This design was run with a modified .lib file in place of the original IHP SG13G2 PDK's. Gate delays, capacitances and power were changed (see the excerpt below), so these are not the results of the original IHP SG13G2. The PDK's .lef, .gds and wire RC files are unchanged.

==> config.mk <==
export PLATFORM = ihp-sg13g2
export DESIGN_NAME = axis_frame_sequencer_flat
export DESIGN_NICKNAME = d
export VERILOG_FILES = /design/src/rtl/axis_frame_sequencer_if.sv /design/src/rtl/axis_frame_sequencer.sv /design/src/flat_wrapper.sv
export SDC_FILE = /design/constraint.sdc
export NUM_CORES = 1
export LEC_CHECK = 0
export ABC_CLOCK_PERIOD_IN_PS = 6000
export BUFFER_PORTS_ARGS = -buffer_cell sg13g2_buf_2
export CORE_MARGIN = 20
export CORE_UTILIZATION = 50
export CTS_BUF_LIST = sg13g2_buf_4 sg13g2_buf_8 sg13g2_buf_16
export DETAILED_ROUTE_END_ITERATION = 16
export LIB_FILES = /design/modified/sg13g2_stdcell_typ_1p20V_25C.lib
export PLACE_DENSITY = 0.73
export SLEW_MARGIN = 20
export SYNTH_ARGS = -nofsm -noshare
export SYNTH_HDL_FRONTEND = slang
export SYNTH_SLANG_ARGS = --single-unit
==> constraint.sdc <==
create_clock -name ACLK -period 6 [get_ports ACLK]
set_clock_uncertainty 0.15 [all_clocks]
set_input_delay 0.9 -clock ACLK [delete_from_list [all_inputs] [get_ports ACLK]]
set_output_delay 0.9 -clock ACLK [all_outputs]
set_load 0.02 [all_outputs]
==> src/rtl/axis_frame_sequencer_if.sv <==
// AXI4-Stream bundle shared by both sides of the frame sequencer.
//   tdata  : payload (RGB in [23:0], upper bits carried through untouched)
//   tvalid : source has a beat
//   tready : sink can take a beat
//   tlast  : end of packet (end of pass on the output side)
//   tuser  : start of pass (output side only)
// master drives tdata/tvalid/tlast/tuser; slave drives tready.
interface axis_frame_sequencer_if #(
  parameter int DATA_W = 32
) ();
  logic [DATA_W-1:0] tdata;
  logic              tvalid;
  logic              tready;
  logic              tlast;
  logic              tuser;

  modport master (output tdata, output tvalid, output tlast, output tuser, input tready);
  modport slave  (input tdata, input tvalid, input tlast, output tready);
endinterface

==> src/rtl/axis_frame_sequencer.sv <==
// Frame sequencer between the DMA read channel and the haze-removal core.
// Counts pixels against a run-time width/height, slices each frame into
// PASSES back-to-back passes, tags first/last pixel of every pass, checks the
// upstream TLAST placement and absorbs downstream stalls in a 2-entry skid
// buffer at full throughput.
// Ports:
//   ACLK, ARESET         : clock, asynchronous active-high reset
//   enable               : start / run gate
//   cfg_width/cfg_height : pixels per line / lines per pass, sampled at start
//   S_AXIS               : upstream stream (slave)
//   M_AXIS               : downstream stream (master), TUSER=first, TLAST=last of pass
//   pass_idx             : pass of the beat currently on M_AXIS
//   o_frame_done         : pulse on the handshake of the final beat of a frame
//   o_cfg_err            : sticky, start attempted with a zero dimension
//   o_last_err           : sticky, upstream TLAST disagreed with computed end of pass
module axis_frame_sequencer #(
  parameter int DATA_W = 32,
  parameter int COL_W  = 12,
  parameter int ROW_W  = 12,
  parameter int PASSES = 2,
  parameter int PASS_W = (PASSES > 1) ? $clog2(PASSES) : 1
) (
  input  logic                  ACLK,
  input  logic                  ARESET,
  input  logic                  enable,
  input  logic [COL_W-1:0]      cfg_width,
  input  logic [ROW_W-1:0]      cfg_height,
  axis_frame_sequencer_if.slave  S_AXIS,
  axis_frame_sequencer_if.master M_AXIS,
  output logic [PASS_W-1:0]     pass_idx,
  output logic                  o_frame_done,
  output logic                  o_cfg_err,
  output logic                  o_last_err
);

  localparam logic [PASS_W-1:0] LAST_PASS = PASS_W'(PASSES - 1);

  typedef enum logic [1:0] {IDLE, RUN, DRAIN} state_t;

  typedef struct packed {
    logic [DATA_W-1:0] data;
    logic              last;
    logic              user;
    logic [PASS_W-1:0] pass;
  } beat_t;

  state_t            state;
  logic [COL_W-1:0]  w_m1;
  logic [ROW_W-1:0]  h_m1;
  logic [COL_W-1:0]  col;
  logic [ROW_W-1:0]  row;
  logic [PASS_W-1:0] pass;

  beat_t             head;
  beat_t             spare;
  beat_t             in_beat;
  logic [1:0]        cnt;
  logic [1:0]        cnt_nxt;

  logic              s_ready;
  logic              push;
  logic              pop;
  logic              col_end;
  logic              row_end;
  logic              tag_user;
  logic              tag_last;

  // Tagging of the beat being accepted this cycle
  assign col_end  = (col == w_m1);
  assign row_end  = (row == h_m1);
  assign tag_user = (col == '0) && (row == '0);
  assign tag_last = col_end && row_end;

  // A full buffer blocks upstream, so push with cnt==2 never happens
  assign s_ready = (state == RUN) && enable && (cnt != 2'd2);
  assign push    = S_AXIS.tvalid && s_ready;
  assign pop     = M_AXIS.tvalid && M_AXIS.tready;

  assign in_beat = '{data: S_AXIS.tdata, last: tag_last, user: tag_user, pass: pass};

  always_comb begin
    cnt_nxt = cnt;
    if (push && !pop)
      cnt_nxt = cnt + 2'd1;
    else if (pop && !push)
      cnt_nxt = cnt - 2'd1;
  end

  // Sequencing FSM: config latch, pixel/line/pass counters, sticky errors
  always_ff @(posedge ACLK or posedge ARESET) begin
    if (ARESET) begin
      state      <= IDLE;
      w_m1       <= '0;
      h_m1       <= '0;
      col        <= '0;
      row        <= '0;
      pass       <= '0;
      o_cfg_err  <= 1'b0;
      o_last_err <= 1'b0;
    end else begin
      case (state)
        IDLE: begin
          if (enable) begin
            if ((cfg_width != '0) && (cfg_height != '0)) begin
              state      <= RUN;
              w_m1       <= cfg_width - 1'b1;
              h_m1       <= cfg_height - 1'b1;
              col        <= '0;
              row        <= '0;
              pass       <= '0;
              o_cfg_err  <= 1'b0;
              o_last_err <= 1'b0;
            end else begin
              o_cfg_err <= 1'b1;
            end
          end
        end
        RUN: begin
          if (push) begin
            // Framing follows the counters; upstream TLAST is only checked
            if (S_AXIS.tlast != tag_last)
              o_last_err <= 1'b1;
            if (col_end) begin
              col <= '0;
              if (row_end) begin
                row <= '0;
                if (pass == LAST_PASS)
                  state <= DRAIN;
                else
                  pass <= pass + 1'b1;
              end else begin
                row <= row + 1'b1;
              end
            end else begin
              col <= col + 1'b1;
            end
          end
        end
        DRAIN: begin
          if (cnt_nxt == 2'd0)
            state <= IDLE;
        end
        default: state <= IDLE;
      endcase
    end
  end

  // Skid buffer: head drives M_AXIS directly, spare catches one stalled beat
  always_ff @(posedge ACLK or posedge ARESET) begin
    if (ARESET) begin
      cnt   <= 2'd0;
      head  <= '0;
      spare <= '0;
    end else begin
      cnt <= cnt_nxt;
      if (push && ((cnt == 2'd0) || ((cnt == 2'd1) && pop)))
        head <= in_beat;
      else if (pop && (cnt == 2'd2))
        head <= spare;
      if (push && !pop && (cnt == 2'd1))
        spare <= in_beat;
    end
  end

  assign S_AXIS.tready = s_ready;
  assign M_AXIS.tvalid = (cnt != 2'd0);
  assign M_AXIS.tdata  = head.data;
  assign M_AXIS.tlast  = head.last;
  assign M_AXIS.tuser  = head.user;
  assign pass_idx      = head.pass;
  assign o_frame_done  = pop && head.last && (head.pass == LAST_PASS);

endmodule

==> src/flat_wrapper.sv <==
// flat-port wrapper written by rule: the top's interface ports become plain ports
module axis_frame_sequencer_flat 
#(
  parameter int DATA_W = 32,
  parameter int COL_W  = 12,
  parameter int ROW_W  = 12,
  parameter int PASSES = 2,
  parameter int PASS_W = (PASSES > 1) ? $clog2(PASSES) : 1
)
  (ACLK, ARESET, enable, cfg_width, cfg_height, pass_idx, o_frame_done, o_cfg_err, o_last_err, S_AXIS_tdata, S_AXIS_tvalid, S_AXIS_tlast, S_AXIS_tready, M_AXIS_tdata, M_AXIS_tvalid, M_AXIS_tlast, M_AXIS_tuser, M_AXIS_tready);
  axis_frame_sequencer_if #(.DATA_W(DATA_W)) S_AXIS_i ();
  axis_frame_sequencer_if #(.DATA_W(DATA_W)) M_AXIS_i ();
  input  logic ACLK;
  input  logic ARESET;
  input  logic enable;
  input  logic [COL_W-1:0] cfg_width;
  input  logic [ROW_W-1:0] cfg_height;
  output logic [PASS_W-1:0] pass_idx;
  output logic o_frame_done;
  output logic o_cfg_err;
  output logic o_last_err;
  input wire logic [$bits(S_AXIS_i.tdata)-1:0] S_AXIS_tdata;
  input wire logic [$bits(S_AXIS_i.tvalid)-1:0] S_AXIS_tvalid;
  input wire logic [$bits(S_AXIS_i.tlast)-1:0] S_AXIS_tlast;
  output wire logic [$bits(S_AXIS_i.tready)-1:0] S_AXIS_tready;
  output wire logic [$bits(M_AXIS_i.tdata)-1:0] M_AXIS_tdata;
  output wire logic [$bits(M_AXIS_i.tvalid)-1:0] M_AXIS_tvalid;
  output wire logic [$bits(M_AXIS_i.tlast)-1:0] M_AXIS_tlast;
  output wire logic [$bits(M_AXIS_i.tuser)-1:0] M_AXIS_tuser;
  input wire logic [$bits(M_AXIS_i.tready)-1:0] M_AXIS_tready;
  assign S_AXIS_i.tdata = S_AXIS_tdata;
  assign S_AXIS_i.tvalid = S_AXIS_tvalid;
  assign S_AXIS_i.tlast = S_AXIS_tlast;
  assign S_AXIS_tready = S_AXIS_i.tready;
  assign M_AXIS_tdata = M_AXIS_i.tdata;
  assign M_AXIS_tvalid = M_AXIS_i.tvalid;
  assign M_AXIS_tlast = M_AXIS_i.tlast;
  assign M_AXIS_tuser = M_AXIS_i.tuser;
  assign M_AXIS_i.tready = M_AXIS_tready;
  axis_frame_sequencer #(.DATA_W(DATA_W), .COL_W(COL_W), .ROW_W(ROW_W), .PASSES(PASSES), .PASS_W(PASS_W)) u_core (.ACLK(ACLK), .ARESET(ARESET), .enable(enable), .cfg_width(cfg_width), .cfg_height(cfg_height), .S_AXIS(S_AXIS_i), .M_AXIS(M_AXIS_i), .pass_idx(pass_idx), .o_frame_done(o_frame_done), .o_cfg_err(o_cfg_err), .o_last_err(o_last_err));
endmodule
==> ihp-sg13g2_excerpts/config.mk <==
# From ihp-sg13g2/config.mk (excerpt)
# A value set with ?= is a default, which the design's own settings replace.
export DONT_USE_CELLS += \
sg13g2_lgcp_1 \
sg13g2_sighold \
sg13g2_slgcp_1 \
sg13g2_dfrbp_2
export IO_PLACER_V ?= Metal2
export IO_PLACER_H ?= Metal3
export MIN_ROUTING_LAYER    ?= Metal2
export MAX_ROUTING_LAYER    ?= Metal5
==> ihp-sg13g2_excerpts/tech.lef <==
# From ihp-sg13g2/lef/sg13g2_tech.lef (excerpt)
LAYER Metal2
  TYPE ROUTING ;
  DIRECTION VERTICAL ;
  PITCH 0.48 ;
  WIDTH 0.20 ;
END Metal2
LAYER Metal3
  TYPE ROUTING ;
  DIRECTION HORIZONTAL ;
  PITCH 0.42 ;
  WIDTH 0.20 ;
END Metal3
LAYER Metal4
  TYPE ROUTING ;
  DIRECTION VERTICAL ;
  PITCH 0.48 ;
  WIDTH 0.20 ;
END Metal4
LAYER Metal5
  TYPE ROUTING ;
  DIRECTION HORIZONTAL ;
  PITCH 0.42 ;
  WIDTH 0.20 ;
END Metal5
# From ihp-sg13g2/lef/sg13g2_stdcell.lef (excerpt)
SITE CoreSite
  CLASS CORE ;
  SIZE 0.48 BY 3.78 ;
END CoreSite
==> ihp-sg13g2_excerpts/setRC.tcl <==
# From ihp-sg13g2/setRC.tcl (excerpt)
# kohm/um and pF/um, for estimates until the routed wires are extracted.
set_layer_rc -layer Metal2 -resistance 2.53519E-03 -capacitance 1.69121E-04
set_layer_rc -layer Metal3 -resistance 1.54329E-03 -capacitance 1.82832E-04
set_layer_rc -layer Metal4 -resistance 6.31424E-04 -capacitance 1.66454E-04
set_layer_rc -layer Metal5 -resistance 6.84051E-04 -capacitance 8.57431E-05
set_wire_rc -signal -resistance 2.07259E-03 -capacitance 1.73072E-04
set_wire_rc -clock -resistance 2.48603E-03 -capacitance 1.44812E-04
==> ihp-sg13g2_excerpts/modified/cells.lib <==
/* Modified .lib (not the original IHP SG13G2 values) */
/* Excerpt of the modified library that the flow read. Cells: for some kinds of gate, the type with
   the most total area after synthesis of the first run. It also covers part of the worst setup path
   after synthesis of the first run. Delay tables are given for some arcs of that path, cut to the
   rows and columns near its slews and loads. Of an arc's conditions, only those that set its delay
   on the path are kept. The other tables are samples, cut to their first index points. Other cells,
   attributes and tables are omitted. */
/* /design/modified/sg13g2_stdcell_typ_1p20V_25C.lib (modified) */
library (sg13g2_stdcell_typ_1p20V_25C) {
  delay_model : table_lookup;
  capacitive_load_unit (1,pf);
  leakage_power_unit : "1pW";
  time_unit : "1ns";
  voltage_unit : "1V";
  nom_voltage : 1.2;
  power_lut_template (POWER_7x7ds1) {
    variable_1 : input_transition_time;
    variable_2 : total_output_net_capacitance;
  }
  lu_table_template (TIMING_DELAY_7x7ds1) {
    variable_1 : input_net_transition;
    variable_2 : total_output_net_capacitance;
  }
  power_lut_template (passive_POWER_7x1ds1) {
    variable_1 : input_transition_time;
  }
  cell (sg13g2_a21oi_1) {
    area : 9.072;
    cell_leakage_power : 179.729;
    pin (Y) {
      direction : "output";
      function : "!((A1*A2)+B1)";
    }
    pin (A1) {
      direction : "input";
      capacitance : 0.00400851;
    }
    pin (A2) {
      direction : "input";
      capacitance : 0.00405582;
    }
    pin (B1) {
      direction : "input";
      capacitance : 0.00382813;
    }
  }
  cell (sg13g2_a22oi_1) {
    area : 10.8486;
    pin (Y) {
      direction : "output";
      function : "!((A1*A2)+(B1*B2))";
      timing () {
        related_pin : "A2";
        timing_sense : negative_unate;
        timing_type : combinational;
        when : "(A1 * B1)";
        cell_fall (TIMING_DELAY_7x7ds1) {
          index_1 ("0.174, 0.3294, 0.6408");
          index_2 ("0.001, 0.0234");
          values ( \
            "0.13578, 0.292281", \
            "0.175986, 0.366275", \
            "0.23212, 0.483185" \
          );
        }
      }
    }
    pin (A1) {
      direction : "input";
      capacitance : 0.0041278;
    }
    pin (A2) {
      direction : "input";
      capacitance : 0.00411727;
    }
    pin (B1) {
      direction : "input";
      capacitance : 0.00404037;
    }
    pin (B2) {
      direction : "input";
      capacitance : 0.00401047;
    }
  }
  cell (sg13g2_and2_1) {
    area : 9.072;
    cell_leakage_power : 134.858;
    pin (X) {
      direction : "output";
      function : "(A*B)";
      timing () {
        related_pin : "A";
        timing_sense : positive_unate;
        timing_type : combinational;
        cell_rise (TIMING_DELAY_7x7ds1) {
          index_1 ("0.0186, 0.0966, 0.174");
          index_2 ("0.001, 0.0234");
          values ( \
            "0.0755791, 0.153993", \
            "0.112275, 0.191799", \
            "0.136357, 0.216822" \
          );
        }
      }
    }
    pin (A) {
      direction : "input";
      capacitance : 0.00348331;
    }
    pin (B) {
      direction : "input";
      capacitance : 0.00347448;
    }
  }
  cell (sg13g2_buf_4) {
    area : 14.5152;
    pin (X) {
      direction : "output";
      function : "A";
      timing () {
        related_pin : "A";
        timing_sense : positive_unate;
        timing_type : combinational;
        cell_fall (TIMING_DELAY_7x7ds1) {
          index_1 ("0.0186, 0.0966");
          index_2 ("0.001, 0.0936");
          values ( \
            "0.116771, 0.236828", \
            "0.18671, 0.308653" \
          );
        }
      }
    }
    pin (A) {
      direction : "input";
      capacitance : 0.00410939;
    }
  }
  cell (sg13g2_buf_8) {
    area : 23.5872;
    cell_leakage_power : 706.544;
    pin (X) {
      direction : "output";
      function : "A";
    }
    pin (A) {
      direction : "input";
      capacitance : 0.00950802;
    }
  }
  cell (sg13g2_dfrbpq_1) {
    area : 48.9888;
    cell_leakage_power : 872.982;
    pin (Q) {
      direction : "output";
      function : "IQ";
      timing () {
        related_pin : "CLK";
        timing_sense : non_unate;
        timing_type : rising_edge;
        cell_rise (TIMING_DELAY_7x7ds1) {
          index_1 ("0.0186, 0.0966");
          index_2 ("0.001, 0.0234");
          values ( \
            "0.164128, 0.232634", \
            "0.203577, 0.272687" \
          );
        }
      }
    }
    pin (CLK) {
      direction : "input";
      capacitance : 0.00324053;
      internal_power () {
        rise_power (passive_POWER_7x1ds1) {
          index_1 ("0.0186, 0.0966, 0.174");
          values ( \
            "0.0129248, 0.0124728, 0.0125037" \
          );
        }
      }
    }
    pin (D) {
      direction : "input";
      capacitance : 0.00166096;
    }
    pin (RESET_B) {
      direction : "input";
      capacitance : 0.00595139;
    }
    ff (IQ,IQN) {
      clear : "RESET_B'";
      clocked_on : "CLK";
      next_state : "D";
    }
  }
  cell (sg13g2_inv_1) {
    area : 5.4432;
    cell_leakage_power : 102.065;
    pin (Y) {
      direction : "output";
      function : "!(A)";
      timing () {
        related_pin : "A";
        timing_sense : negative_unate;
        timing_type : combinational;
        cell_rise (TIMING_DELAY_7x7ds1) {
          index_1 ("0.0186, 0.0966");
          index_2 ("0.001, 0.0234, 0.039");
          values ( \
            "0.0326979, 0.134986, 0.203738", \
            "0.0633351, 0.202533, 0.274024" \
          );
        }
      }
    }
    pin (A) {
      direction : "input";
      capacitance : 0.00395708;
    }
  }
  cell (sg13g2_mux2_1) {
    area : 18.144;
    cell_leakage_power : 362.118;
    pin (X) {
      direction : "output";
      function : "(!S*A0)+(S*A1)";
      timing () {
        related_pin : "A1";
        timing_sense : positive_unate;
        timing_type : combinational;
        cell_rise (TIMING_DELAY_7x7ds1) {
          index_1 ("0.0186, 0.0966");
          index_2 ("0.001, 0.0234");
          values ( \
            "0.144995, 0.288477", \
            "0.209485, 0.356173" \
          );
        }
      }
      internal_power () {
        related_pin : "S";
        rise_power (POWER_7x7ds1) {
          index_1 ("0.0186, 0.0966");
          index_2 ("0.001, 0.0234, 0.039");
          values ( \
            "0.00680758, 0.00709303, 0.00711365", \
            "0.00673907, 0.00701005, 0.00705385" \
          );
        }
      }
    }
    pin (A0) {
      direction : "input";
      capacitance : 0.00386496;
    }
    pin (A1) {
      direction : "input";
      capacitance : 0.00400961;
    }
    pin (S) {
      direction : "input";
      capacitance : 0.00701993;
    }
  }
  cell (sg13g2_nand2_1) {
    area : 7.2576;
    cell_leakage_power : 86.9328;
    pin (Y) {
      direction : "output";
      function : "!(A*B)";
      timing () {
        related_pin : "A";
        timing_sense : negative_unate;
        timing_type : combinational;
        cell_rise (TIMING_DELAY_7x7ds1) {
          index_1 ("0.0186, 0.0966, 0.174");
          index_2 ("0.001, 0.0234, 0.039");
          values ( \
            "0.0395293, 0.151137, 0.226367", \
            "0.0760477, 0.225353, 0.303266", \
            "0.094272, 0.284156, 0.371375" \
          );
        }
      }
    }
    pin (A) {
      direction : "input";
      capacitance : 0.00300137;
    }
    pin (B) {
      direction : "input";
      capacitance : 0.00309724;
    }
  }
  cell (sg13g2_nor3_1) {
    area : 9.072;
    cell_leakage_power : 145.479;
    pin (Y) {
      direction : "output";
      function : "!(A+B+C)";
    }
    pin (A) {
      direction : "input";
      capacitance : 0.00273999;
    }
    pin (B) {
      direction : "input";
      capacitance : 0.00275026;
    }
    pin (C) {
      direction : "input";
      capacitance : 0.00263787;
    }
  }
  cell (sg13g2_nor4_2) {
    area : 21.7728;
    pin (Y) {
      direction : "output";
      function : "!(A+B+C+D)";
      timing () {
        related_pin : "B";
        timing_sense : negative_unate;
        timing_type : combinational;
        cell_rise (TIMING_DELAY_7x7ds1) {
          index_1 ("0.0186, 0.0966");
          index_2 ("0.001, 0.0468, 0.078");
          values ( \
            "0.173435, 0.621371, 0.922128", \
            "0.214788, 0.66489, 0.966249" \
          );
        }
      }
    }
    pin (A) {
      direction : "input";
      capacitance : 0.00524058;
    }
    pin (B) {
      direction : "input";
      capacitance : 0.00520262;
    }
    pin (C) {
      direction : "input";
      capacitance : 0.00516157;
    }
    pin (D) {
      direction : "input";
      capacitance : 0.00503591;
    }
  }
  cell (sg13g2_o21ai_1) {
    area : 9.072;
    cell_leakage_power : 191.226;
    pin (Y) {
      direction : "output";
      function : "!((A1+A2)*B1)";
      timing () {
        related_pin : "A2";
        timing_sense : negative_unate;
        timing_type : combinational;
        cell_rise (TIMING_DELAY_7x7ds1) {
          index_1 ("0.0186, 0.0966, 0.174, 0.3294");
          index_2 ("0.001, 0.0234, 0.039");
          values ( \
            "0.0602383, 0.222855, 0.333448", \
            "0.0905343, 0.259552, 0.370507", \
            "0.111798, 0.295399, 0.406806", \
            "0.142476, 0.362037, 0.480009" \
          );
        }
      }
      internal_power () {
        related_pin : "B1";
        rise_power (POWER_7x7ds1) {
          index_1 ("0.0186, 0.0966, 0.174");
          index_2 ("0.001, 0.0234, 0.039");
          values ( \
            "0.00179519, 0.00233957, 0.00233149", \
            "0.00163261, 0.00208938, 0.00213069", \
            "0.00178979, 0.00193604, 0.00208058" \
          );
        }
      }
    }
    pin (A1) {
      direction : "input";
      capacitance : 0.00428187;
    }
    pin (A2) {
      direction : "input";
      capacitance : 0.00424256;
    }
    pin (B1) {
      direction : "input";
      capacitance : 0.00407623;
    }
  }
  cell (sg13g2_or4_1) {
    area : 14.5152;
    cell_leakage_power : 121.627;
    pin (X) {
      direction : "output";
      function : "(A+B+C+D)";
      timing () {
        related_pin : "A";
        timing_sense : positive_unate;
        timing_type : combinational;
        cell_fall (TIMING_DELAY_7x7ds1) {
          index_1 ("0.0186, 0.0966");
          index_2 ("0.001, 0.0234");
          values ( \
            "0.214274, 0.314286", \
            "0.244386, 0.344374" \
          );
        }
      }
    }
    pin (A) {
      direction : "input";
      capacitance : 0.00243258;
    }
    pin (B) {
      direction : "input";
      capacitance : 0.00234732;
    }
    pin (C) {
      direction : "input";
      capacitance : 0.00231653;
    }
    pin (D) {
      direction : "input";
      capacitance : 0.00223935;
    }
  }
  cell (sg13g2_xnor2_1) {
    area : 14.5152;
    cell_leakage_power : 272.674;
    pin (Y) {
      direction : "output";
      function : "!(A^B)";
      timing () {
        related_pin : "A";
        timing_sense : non_unate;
        timing_type : combinational;
        cell_rise (TIMING_DELAY_7x7ds1) {
          index_1 ("0.0186, 0.0966");
          index_2 ("0.001, 0.0234");
          values ( \
            "0.104441, 0.357917", \
            "0.157321, 0.419679" \
          );
        }
      }
    }
    pin (A) {
      direction : "input";
      capacitance : 0.00539692;
    }
    pin (B) {
      direction : "input";
      capacitance : 0.00488478;
    }
  }
}
# results with the modified .lib
* Cells and area after synthesis of the first run, for the excerpt's cell types
** Instances and area
- dfrbpq_1 :: count 125, area of all instances 6123.6 um2
- mux2_1 :: count 39, area of all instances 707.6 um2
- o21ai_1 :: count 72, area of all instances 653.2 um2
- a21oi_1 :: count 69, area of all instances 626.0 um2
- buf_8 :: count 23, area of all instances 542.5 um2
- xnor2_1 :: count 37, area of all instances 537.1 um2
- nand2_1 :: count 54, area of all instances 391.9 um2
- and2_1 :: count 39, area of all instances 353.8 um2
- nor3_1 :: count 26, area of all instances 235.9 um2
- or4_1 :: count 14, area of all instances 203.2 um2
- inv_1 :: count 29, area of all instances 157.9 um2
- buf_4 :: count 9, area of all instances 130.6 um2
- nor4_2 :: count 4, area of all instances 87.1 um2
- a22oi_1 :: count 2, area of all instances 21.7 um2
- types not in the excerpt (20) :: count 128, area of all instances 1271.9 um2
- total :: count 670, area of all instances 12043.9 um2

* Slew, load and delay along the worst setup path after synthesis of the first run
No wires, ideal clock.
** Launch
- Path type :: in2reg
- Arrival at the input port :: 0.9000 ns
** Arcs
- or4_1 :: pins A -> X, transitions fall -> fall, input transition 0.0000 ns, fanout 1, output load 0.0039 pF, arc delay 0.2202 ns, arrival at the output 1.1202 ns
- buf_4 :: pins A -> X, transitions fall -> fall, input transition 0.0518 ns, fanout 5, output load 0.0190 pF, arc delay 0.1700 ns, arrival at the output 1.2902 ns
- nor4_2 :: pins B -> Y, transitions fall -> rise, input transition 0.0570 ns, fanout 4, output load 0.0173 pF, arc delay 0.3533 ns, arrival at the output 1.6435 ns
- a22oi_1 :: pins A2 -> Y, transitions rise -> fall, input transition 0.3364 ns, fanout 1, output load 0.0040 pF, arc delay 0.2030 ns, arrival at the output 1.8464 ns
- o21ai_1 :: pins A2 -> Y, transitions fall -> rise, input transition 0.1550 ns, fanout 1, output load 0.0097 pF, arc delay 0.1762 ns, arrival at the output 2.0227 ns
- buf_8 :: pins A -> X, transitions rise -> rise, input transition 0.1509 ns, fanout 9, output load 0.0490 pF, arc delay 0.2438 ns, arrival at the output 2.2665 ns
- buf_8 :: pins A -> X, transitions rise -> rise, input transition 0.0804 ns, fanout 10, output load 0.0351 pF, arc delay 0.1858 ns, arrival at the output 2.4522 ns
- mux2_1 :: pins A1 -> X, transitions rise -> rise, input transition 0.0626 ns, fanout 1, output load 0.0016 pF, arc delay 0.1856 ns, arrival at the output 2.6378 ns
** End of the path
- Arrival :: 2.6378 ns
- Required time :: 5.7136 ns
- Path slack :: 3.0758 ns

# results with the modified .lib
==> results of run 1 <==
-- power groups by stage --
| stage | Combinational [W] | Clock [W] | Sequential (W) |
|---|---|---|---|
| after floorplan | 0.000290 | 0 | 0.00186 |
| after global routing | 0.000504 | 0.00108 | 0.00183 |
| after global placement | 0.000446 | 0 | 0.00181 |
| after detailed placement | 0.000459 | 0 | 0.00183 |
| final | 0.000459 | 0.00103 | 0.00181 |
| after CTS | 0.000465 | 0.00104 | 0.00181 |
-- critical path, delay by kind of cell, from the launching register on --
family,cells,cell delay [ns]
AND/OR/NAND/NOR,4,1.93
buffers and inverters,2,1.06
flip-flops,1,0.25
AO/OA/AOI/OAI,1,0.10
-- registers in the layout, summed over array words and instances (netlist names), 2 cells and up --
register and flops:
u_core.M_AXIS.tdata 32, u_core.state 2, u_core.cnt 2, u_core.w_m1 12, u_core.h_m1 12, u_core.col 12, u_core.spare 35, u_core.row 12
-- cells by family (layout without fill, tap and decap cells) --
logic type             count (synthesis)  after routing  synth area share, %
AND/OR/NAND/NOR                      243            243                19.07
AO/OA/AOI/OAI                        145            145                11.03
flip-flops                           125            125                50.84
buffers and inverters                 77            250                8.240
XOR/XNOR                              41             41                4.941
multiplexers                          39             39                5.875
-- per-layer routing --
layer	track usage, %	part of all wire (%)	vias up
Metal5	0	0	-
Metal4	0.06957	3.7	0
Metal3	12.99	46	140
Metal2	19.53	50	2493
Metal1	-	-	2755
-- cell usage in the layout, fill, tap and decap left out --
master      n
buf_8      33
buf_16     16
inv_1      32
a21oi_1    69
nor4_2      4
or2_1      10
nand3b_1    2
nor3_1     26
or3_1       2
nor2_1     28
nand2_1    54
dfrbpq_1  125
mux2_1     39
nand4_1    17
nand3_1    10
xor2_1      4
nor4_1      7
and2_1     39
nor3_2      2
or4_1      14
a221oi_1    1
nand2b_1    8
buf_1      68
a21o_1      1
o21ai_1    72
nor2b_2     2
nor2_2      3
xnor2_1    37
and3_1      2
and4_1      4
nor2b_1     9
a22oi_1     2
buf_2     101
-- stage by stage --
step           instances  utilization (%)  total power, W
6_report             843            60.32        0.003294
5_1_grt              843            60.32        0.003411
4_1_cts              843            60.32        0.003310
3_5_place_dp         791            53.83        0.002284
3_3_place_gp         791            53.83        0.002259
2_1_floorplan        670                -        0.002154
-- cell type report --
cell class | count | area, sq um
clock buffer | 49 | 1504
clock inverter | 3 | 16.33
fill | 1180 | 9302
inverter | 29 | 157.9
multi-input combinational | 468 | 4928
sequential | 125 | 6124
timing repair buffer | 169 | 1410
-- how the worst max path moves through the flow --
stage               startpoint                       to  slack, ns  depth (start not counted)
4_1_cts        u_core.state[0]  u_core.M_AXIS.tdata[16]       2.43                          7
5_1_grt        u_core.state[0]  u_core.M_AXIS.tdata[16]       1.96                          7
2_1_floorplan           ARESET   u_core.M_AXIS.tdata[0]       0.76                          1
3_5_place_dp     cfg_height[0]            u_core.row[7]       1.90                         10
6_report       u_core.state[0]  u_core.M_AXIS.tdata[16]       2.38                          7
3_3_place_gp     cfg_height[0]            u_core.row[5]       2.05                         10
==> impl_metrics.yaml, run 1 <==
pwr:
  clockPowerShare_pct: 31.2
  pwr-share-comb_pct: 13.9
  p_switching_w: 0.0007209
  power_frac_seq_pct: 54.8
  p_leak_nw: 716.9
  vdd_drop_max_v: 0.001557
  p_per_area_mw_per_mm2: 232.9
  power.share.switching_pct: 21.89
  p_int_w: 0.002572
drt:
  drt-wirelength-per-cell_um: 26.83
  metal3_length_um: 10420
  wl_metal2_um: 11360
  vias_per_cell: 6.391
  drc: 0
  wl_metal4_um: 835
  firstDrtPassIters: 5
  ant_nets: 0
  vias: 5388
  drt_iter0_markers: 321
  routed_wirelength_um: 22620
clock_network:
  hold_buffers: 0
  cts_sinks: 125
  h-tree-depth: 5
  cts_tree: "done"
  clock_latency_ns: 0.81
  post-cts-setup-buffer-count: 0
  clockBufferDepth: 3
  cts_buffers: 49
  ctsResizeCount: 0
  clockRootBuffer: "buf_8"
  cts.clk_slew.worst_paths_ns: 0.05
synth:
  synth_common_cells: "dfrbpq_1 (125), o21ai_1 (72), a21oi_1 (69)"
  avgSynthCellArea_sq_um: 17.98
  yosys_register_bits: 125
  syn-num-nets: 732
  yosys.area.top_type_share_pct: 50.84
  synth-seq-area-share_pct: 50.84
  syn_area_sq_mm: 0.01204
  ys.flop_type: "dfrbpq_1"
  syn_inst: 670
  ys_warn_count: 1
  synth_top_area_cell: "dfrbpq_1"
  synth.most_common_cell: "dfrbpq_1"
  synth.distinct_cells: 34
  synth_area_leaders: "dfrbpq_1 (51%), mux2_1 (5.9%), o21ai_1 (5.4%)"
timing:
  setup_viol: 0
  hold_viol: 0
  drv_slew: 0
  fin_tns_setup_ns: 0
  rsz0062_at_grt: "no"
  slew_headroom_pct: 63.81
  worst_pin_slew_ns: 0.9075
  holdWs_ns: 0.2002
  finalCritPeriodShare_pct: 60.30
  layout_setup_ws_ns: 2.382
  min_period_ns: 3.618
  drv_fanout: 1
  fmax_mhz: 276.4
setup_path:
  path_cells: "nor2b_2 -> nand4_1 -> nor3_1 -> buf_1 -> buf_1 -> nand2_1 -> o21ai_1"
  required_ns: 6.51
  reg2reg_from: "u_core.state[0]"
  critPathCaptureType: "flip-flop"
  reg2reg_depth: 7
  slowest_stage: "nor3_1"
  crit_path_frequent_cell: "buf_1"
  cpPeakStageDelay_ns: 0.89
  cp_max_fo: 8
  crit_path_start_kind: "flip-flop"
  reg2reg_setup_slack_ns: 2.38
  crit_type: "reg -> reg"
  cp.arrival_ns: 4.13
  r2r-end: "u_core.M_AXIS.tdata[16]"
global_route:
  grt_first_pass_wirelength_um: 35810
  grt_max_degree: 17
  grt_pass1_vias: 5422
  grt_util_all_layers_pct: 7.970
  overflow: 0
  antenna_found_initial: 0
run:
  drv_cap: 0
place:
  place.gp.congestion: 0.5709
  pre_cts_ws_ns: 1.901
  io_buffers: 101
  place_area_sq_mm: 0.01262
  dp_hpwl_um: 17170
finish:
  area_delta_synth_final_pct: 17.40
  fin_nets: 904
  design_area_sq_mm: 0.01414
  num_antenna_cells: 0
  final_layout_size_suffix_gt1_share_pct: 19.10
floorplanning:
  io_pins: 102
  core.rowCount: 40
  nWellTaps: 0
  dieArea_sq_mm: 0.03811
  die_x_um: 195.2
  die_h_um: 195.2
  core_area_sq_mm: 0.02344
  start_util_pct: 51.38
worst_hold_path:
  hold_path_end: "u_core.spare[0]"
  hp-class: "reg -> reg"
  whs_path_depth: 2
  hold_start: "u_core.spare[0]"
status:
  outcome: "complete, but fails checks"
  violations: "max-fanout violations"
No activity file was read; power rests on OpenSTA's default activity.
==> run 2: changes to the inputs <==
Settings changed: ABC_CLOCK_PERIOD_IN_PS 6000 to 3260, PLACE_DENSITY 0.73 to 0.75.
Clock period 6 ns to 3.26 ns, I/O delays scaled along.
# results with the modified .lib
==> impl_metrics.yaml, run 2 (synthesis results as in run 1) <==
status:
  outcome: "complete, but fails checks"
  violations: "max-fanout violations"
floorplanning:
  core.rowCount: 40
  core_area_sq_mm: 0.02344
  die_x_um: 195.2
  nWellTaps: 0
  die_h_um: 195.2
  dieArea_sq_mm: 0.03811
  io_pins: 102
  start_util_pct: 51.38
setup_path:
  required_ns: 3.77
  reg2reg_setup_slack_ns: 0.32
  r2r-end: "u_core.M_AXIS.tdata[11]"
  slowest_stage: "dlygate4sd3_1"
  cp_max_fo: 8
  reg2reg_from: "u_core.state[0]"
  cpPeakStageDelay_ns: 0.68
  crit_path_start_kind: "primary input"
  path_cells: "dlygate4sd3_1 -> buf_2 -> or4_1 -> nor4_2 -> a22oi_1 -> o21ai_1 -> buf_2 -> buf_1 -> nor3_1 -> o21ai_1"
  crit_start: "cfg_height[0]"
  cp.arrival_ns: 3.52
  reg2reg_depth: 9
  critPathCaptureType: "flip-flop"
  worstSetupEndpoint: "u_core.row[7]"
  crit_type: "in -> reg"
timing:
  setup_viol: 0
  fmax_mhz: 332.4
  fin_tns_setup_ns: 0
  worst_pin_slew_ns: 0.6130
  slew_headroom_pct: 75.55
  drv_slew: 0
  drv_fanout: 1
  rsz0062_at_grt: "no"
  min_period_ns: 3.008
  layout_setup_ws_ns: 0.2520
  hold_viol: 0
  finalCritPeriodShare_pct: 92.27
clock_network:
  clockRootBuffer: "buf_8"
  clockBufferDepth: 3
  cts.clk_slew.worst_paths_ns: 0.05
  cts_sinks: 125
  clock_latency_ns: 0.82
  ctsResizeCount: 0
  h-tree-depth: 5
  cts_buffers: 49
  cts_tree: "done"
drt:
  routed_wirelength_um: 23960
  firstDrtPassIters: 4
  vias: 5762
  highest_layer: "Metal5"
  drt_iter0_markers: 349
  drt-wirelength-per-cell_um: 25.85
  wl_metal2_um: 12600
  vias_per_cell: 6.216
  drc: 0
  wl_metal4_um: 965
  metal3_length_um: 10350
  ant_nets: 0
worst_hold_path:
  whs_path_depth: 4
  hp-class: "in -> reg"
global_route:
  grt_pass1_vias: 5848
  overflow: 0
  antenna_found_initial: 0
  grt_first_pass_wirelength_um: 38610
  grt_util_all_layers_pct: 8.500
  grt_max_degree: 17
place:
  dp_hpwl_um: 17440
  pre_cts_ws_ns: 0.1052
  place.gp.congestion: 0.5813
  dp_cells: 821
  io_buffers: 101
pwr:
  p_leak_nw: 682.0
  p_switching_w: 0.001346
  p_per_area_mw_per_mm2: 400.4
  power_w: 0.006123
  vdd_drop_max_v: 0.004698
  power.share.switching_pct: 21.99
  pwr-share-comb_pct: 15.0
  clockPowerShare_pct: 30.8
  p_int_w: 0.004776
  power_frac_seq_pct: 54.2
finish:
  utilization_pct: 65.22
  n_fill_cell: 1074
  num_antenna_cells: 0
  fin_cells: 927
  largest_reg_flops: 35
  final_layout_size_suffix_gt1_share_pct: 18.55
  final_common_cell: "dfrbpq_1"
  layout_common_cells: "dfrbpq_1 (125), buf_2 (107), buf_1 (89)"
  regMostFlops: "u_core.spare"
  fin_nets: 988
  area_delta_synth_final_pct: 26.95
run:
  drv_cap: 0
run 2: cell count changes in the layout (fill, tap and decap cells not counted), sizes merged:
cell / previous run / this run
dlygate4sd3: 0 / 53
buf: 218 / 249
run 2: area by class of cell:
class / count / area, sq um / area share [%]
clock inverters: 3 / 16.33 / 0.1068
inverters: 29 / 159.7 / 1.044
flip-flops and latches: 125 / 6124 / 40.05
repair buffers: 253 / 2558 / 16.73
clock buffers: 49 / 1504 / 9.837
multi-input cells: 468 / 4928 / 32.23
run 2: per-layer routing:
layer / GRT usage [%] / vias up
Metal5: 0 / -
Metal4: 0.1276 / 4
Metal1: - / 2940
Metal2: 22.02 / 2616
Metal3: 12.89 / 202
run 2: timing repair:
action                                  in CTS  in global routing
hold buffers                                51                  2
endpoints found under the setup margin       0                 29
setup buffers                                0                  1
endpoints found under the hold margin       82                  2
run 2: worst min-delay path by stage:
stage	startpoint	end	slack, ns
global route	cfg_width[4]	u_core.w_m1[4]	0.004
detailed placement	u_core.spare[0]	u_core.spare[0]	0.19
finish	cfg_height[5]	u_core.h_m1[5]	0.03
CTS	cfg_width[8]	u_core.w_m1[8]	0.0001
floorplan	u_core.spare[0]	u_core.spare[0]	0.17
global placement	u_core.spare[0]	u_core.spare[0]	0.18
run 2: power groups by stage:
| stage | clock (W) | combinational [W] | sequential (W) |
|---|---|---|---|
| final | 0.00188 | 0.000918 | 0.00332 |
| after global routing | 0.00199 | 0.00100 | 0.00336 |
| after detailed placement | 0 | 0.000865 | 0.00335 |
| after global placement | 0 | 0.000834 | 0.00334 |
| after CTS | 0.00190 | 0.000910 | 0.00332 |
| after floorplan | 0 | 0.000533 | 0.00341 |
run 2: worst max-delay path: cells and delay by family:
kind,cells,cell delay [ns]
AO/OA/AOI/OAI,3,0.60
buffers and inverters,4,1.54
AND/OR/NAND/NOR,3,0.90
run 2: stage by stage:
step,hold WS [ns],cell area [sq um]
floorplan,0.1680,12050
global placement,0.1801,12880
detailed placement,0.1870,12890
CTS,0.0001031,15240
global route,0.004165,15290
finish,0.02739,15290
==> run 3: changes to the inputs <==
Settings changed: CORE_MARGIN 20 to 24, PLACE_DENSITY 0.75 to unset, PLACE_DENSITY_LB_ADDON set to 0.2, RECOVER_POWER set to 50.
# results with the modified .lib
==> impl_metrics.yaml, run 3 (synthesis results as in run 1) <==
status:
  outcome: "complete, but fails checks"
  violations: "max-fanout violations"
timing:
  slew_headroom_pct: 62.32
  drv_fanout: 1
  rsz0062_at_grt: "no"
  worst_pin_slew_ns: 0.9448
  drv_slew: 0
  setup_viol: 0
  fin_tns_setup_ns: 0
  fmax_mhz: 325.3
  min_period_ns: 3.074
  hold_viol: 0
  holdWs_ns: 0.05232
  finalCritPeriodShare_pct: 94.30
floorplanning:
  start_util_pct: 51.38
  nWellTaps: 0
  io_pins: 102
  core.rowCount: 40
  core_area_sq_mm: 0.02344
  die_h_um: 203.2
  dieArea_sq_mm: 0.04129
  die_x_um: 203.2
worst_hold_path:
  hp-class: "in -> reg"
place:
  io_buffers: 101
  place.gp.congestion: 0.5482
  place_area_sq_mm: 0.01280
  dp_hpwl_um: 17450
finish:
  final_common_cell: "dfrbpq_1"
  final_layout_size_suffix_gt1_share_pct: 17.12
  area_delta_synth_final_pct: 26.57
  largest_reg_flops: 35
  fin_nets: 972
  layout_common_cells: "dfrbpq_1 (125), buf_2 (87), buf_1 (84)"
  design_area_sq_mm: 0.01524
  num_antenna_cells: 0
  regMostFlops: "u_core.spare"
pwr:
  vdd_drop_max_v: 0.007508
  p_int_w: 0.004762
  p_per_area_mw_per_mm2: 400.3
  power_w: 0.006103
  power.share.switching_pct: 21.95
  clockPowerShare_pct: 31.0
  power_frac_seq_pct: 54.4
  pwr-share-comb_pct: 14.6
  p_leak_nw: 683.1
  p_switching_w: 0.001339
drt:
  wl_metal2_um: 12960
  wl_metal4_um: 643
  drt-wirelength-per-cell_um: 26.63
  vias: 5601
  routed_wirelength_um: 24260
  metal3_length_um: 10640
  ant_nets: 0
  drt_iter0_markers: 246
  firstDrtPassIters: 4
  vias_per_cell: 6.148
  drc: 0
setup_path:
  critPathCaptureType: "flip-flop"
  cp.arrival_ns: 3.61
  crit_path_start_kind: "primary input"
  required_ns: 3.79
  crit_type: "in -> reg"
  cp_max_fo: 5
global_route:
  overflow: 0
  antenna_found_initial: 0
  grt_first_pass_wirelength_um: 37980
  grt_pass1_vias: 5698
  grt_max_degree: 17
  grt_util_all_layers_pct: 7.827
clock_network:
  cts.clk_slew.worst_paths_ns: 0.05
  cts_sinks: 125
  clockBufferDepth: 3
  cts_tree: "done"
  cts_buffers: 49
  clockRootBuffer: "buf_8"
  clock_latency_ns: 0.81
  h-tree-depth: 5
run:
  drv_cap: 0
-- run 3: cell types whose count changed in the layout (fill, tap and decap cells not counted) --
cell and change:
nor3_1 -1, buf_2 -20, nor3_2 +1, buf_4 +1, dlygate4sd3_1 +5, inv_2 -1
buf_1 -5, buf_8 +3, inv_1 +1
-- run 3: what timing repair did --
item,in CTS,in global routing
endpoints found under the setup margin,0,32
setup buffers,0,1
resized for setup,0,1
hold endpoints to repair,86,2
hold buffers,56,2
-- run 3: final cells by class --
class | instances | area (sq um)
timing repair buffer | 237 | 2508
inverter | 29 | 157.9
fill | 1086 | 8197
multi-input combinational | 468 | 4935
clock inverter | 3 | 16.33
clock buffer | 49 | 1504
sequential | 125 | 6124
-- run 3: power groups by stage --
stage | clock network [W] | registers [W] | logic [W]
6_report | 0.00189 | 0.00332 | 0.000893
5_1_grt | 0.00199 | 0.00335 | 0.000981
4_1_cts | 0.00191 | 0.00332 | 0.000908
3_5_place_dp | 0 | 0.00336 | 0.000862
3_3_place_gp | 0 | 0.00334 | 0.000841
2_1_floorplan | 0 | 0.00341 | 0.000533
-- run 3: stage by stage --
| step | worst slack (ns) | utilization, % | instances |
|---|---|---|---|
| floorplan | 0.3861 | - | 670 |
| global placement | 0.2504 | 54.58 | 800 |
| detailed placement | 0.1201 | 54.58 | 800 |
| CTS | 0.04603 | 64.97 | 908 |
| global route | 0.03670 | 65.03 | 911 |
| finish | 0.1859 | 65.03 | 911 |
-- run 3: worst max-delay path: stages --
cell and delay, ns:
dlygate4sd3_1 0.68, buf_2 0.23, or4_1 0.35, nor4_2 0.41, buf_1 0.32, a21oi_1 0.19
nand3_1 0.14, dlygate4sd3_1 0.75, o21ai_1 0.05
-- run 3: path summary, 6_finish.rpt --
| kind | start | endpoint | slack [ns] | cells past startpoint |
|---|---|---|---|---|
| worst max-delay path | cfg_height[0] | u_core.w_m1[11] | 0.19 | 9 |
| worst min-delay path | cfg_width[1] | u_core.w_m1[2] | 0.05 | 4 |
| worst max register to register | u_core.state[0] | u_core.col[2] | 0.34 | 8 |
| worst min register to register | u_core.w_m1[11] | u_core.w_m1[11] | 0.21 | 2 |
| max in group asynchronous | ARESET | u_core.spare[30] | 1.63 | 4 |
| min in group asynchronous | ARESET | u_core.col[3] | 0.41 | 3 |
-- run 3: per-layer routing --
layer	vias to the layer above	part of all wire, %	GRT usage (%)
Metal1	2902	-	-
Metal2	2566	53	19.85
Metal3	129	44	12.19
Metal4	4	2.7	0.09518
Metal5	-	0.062	0
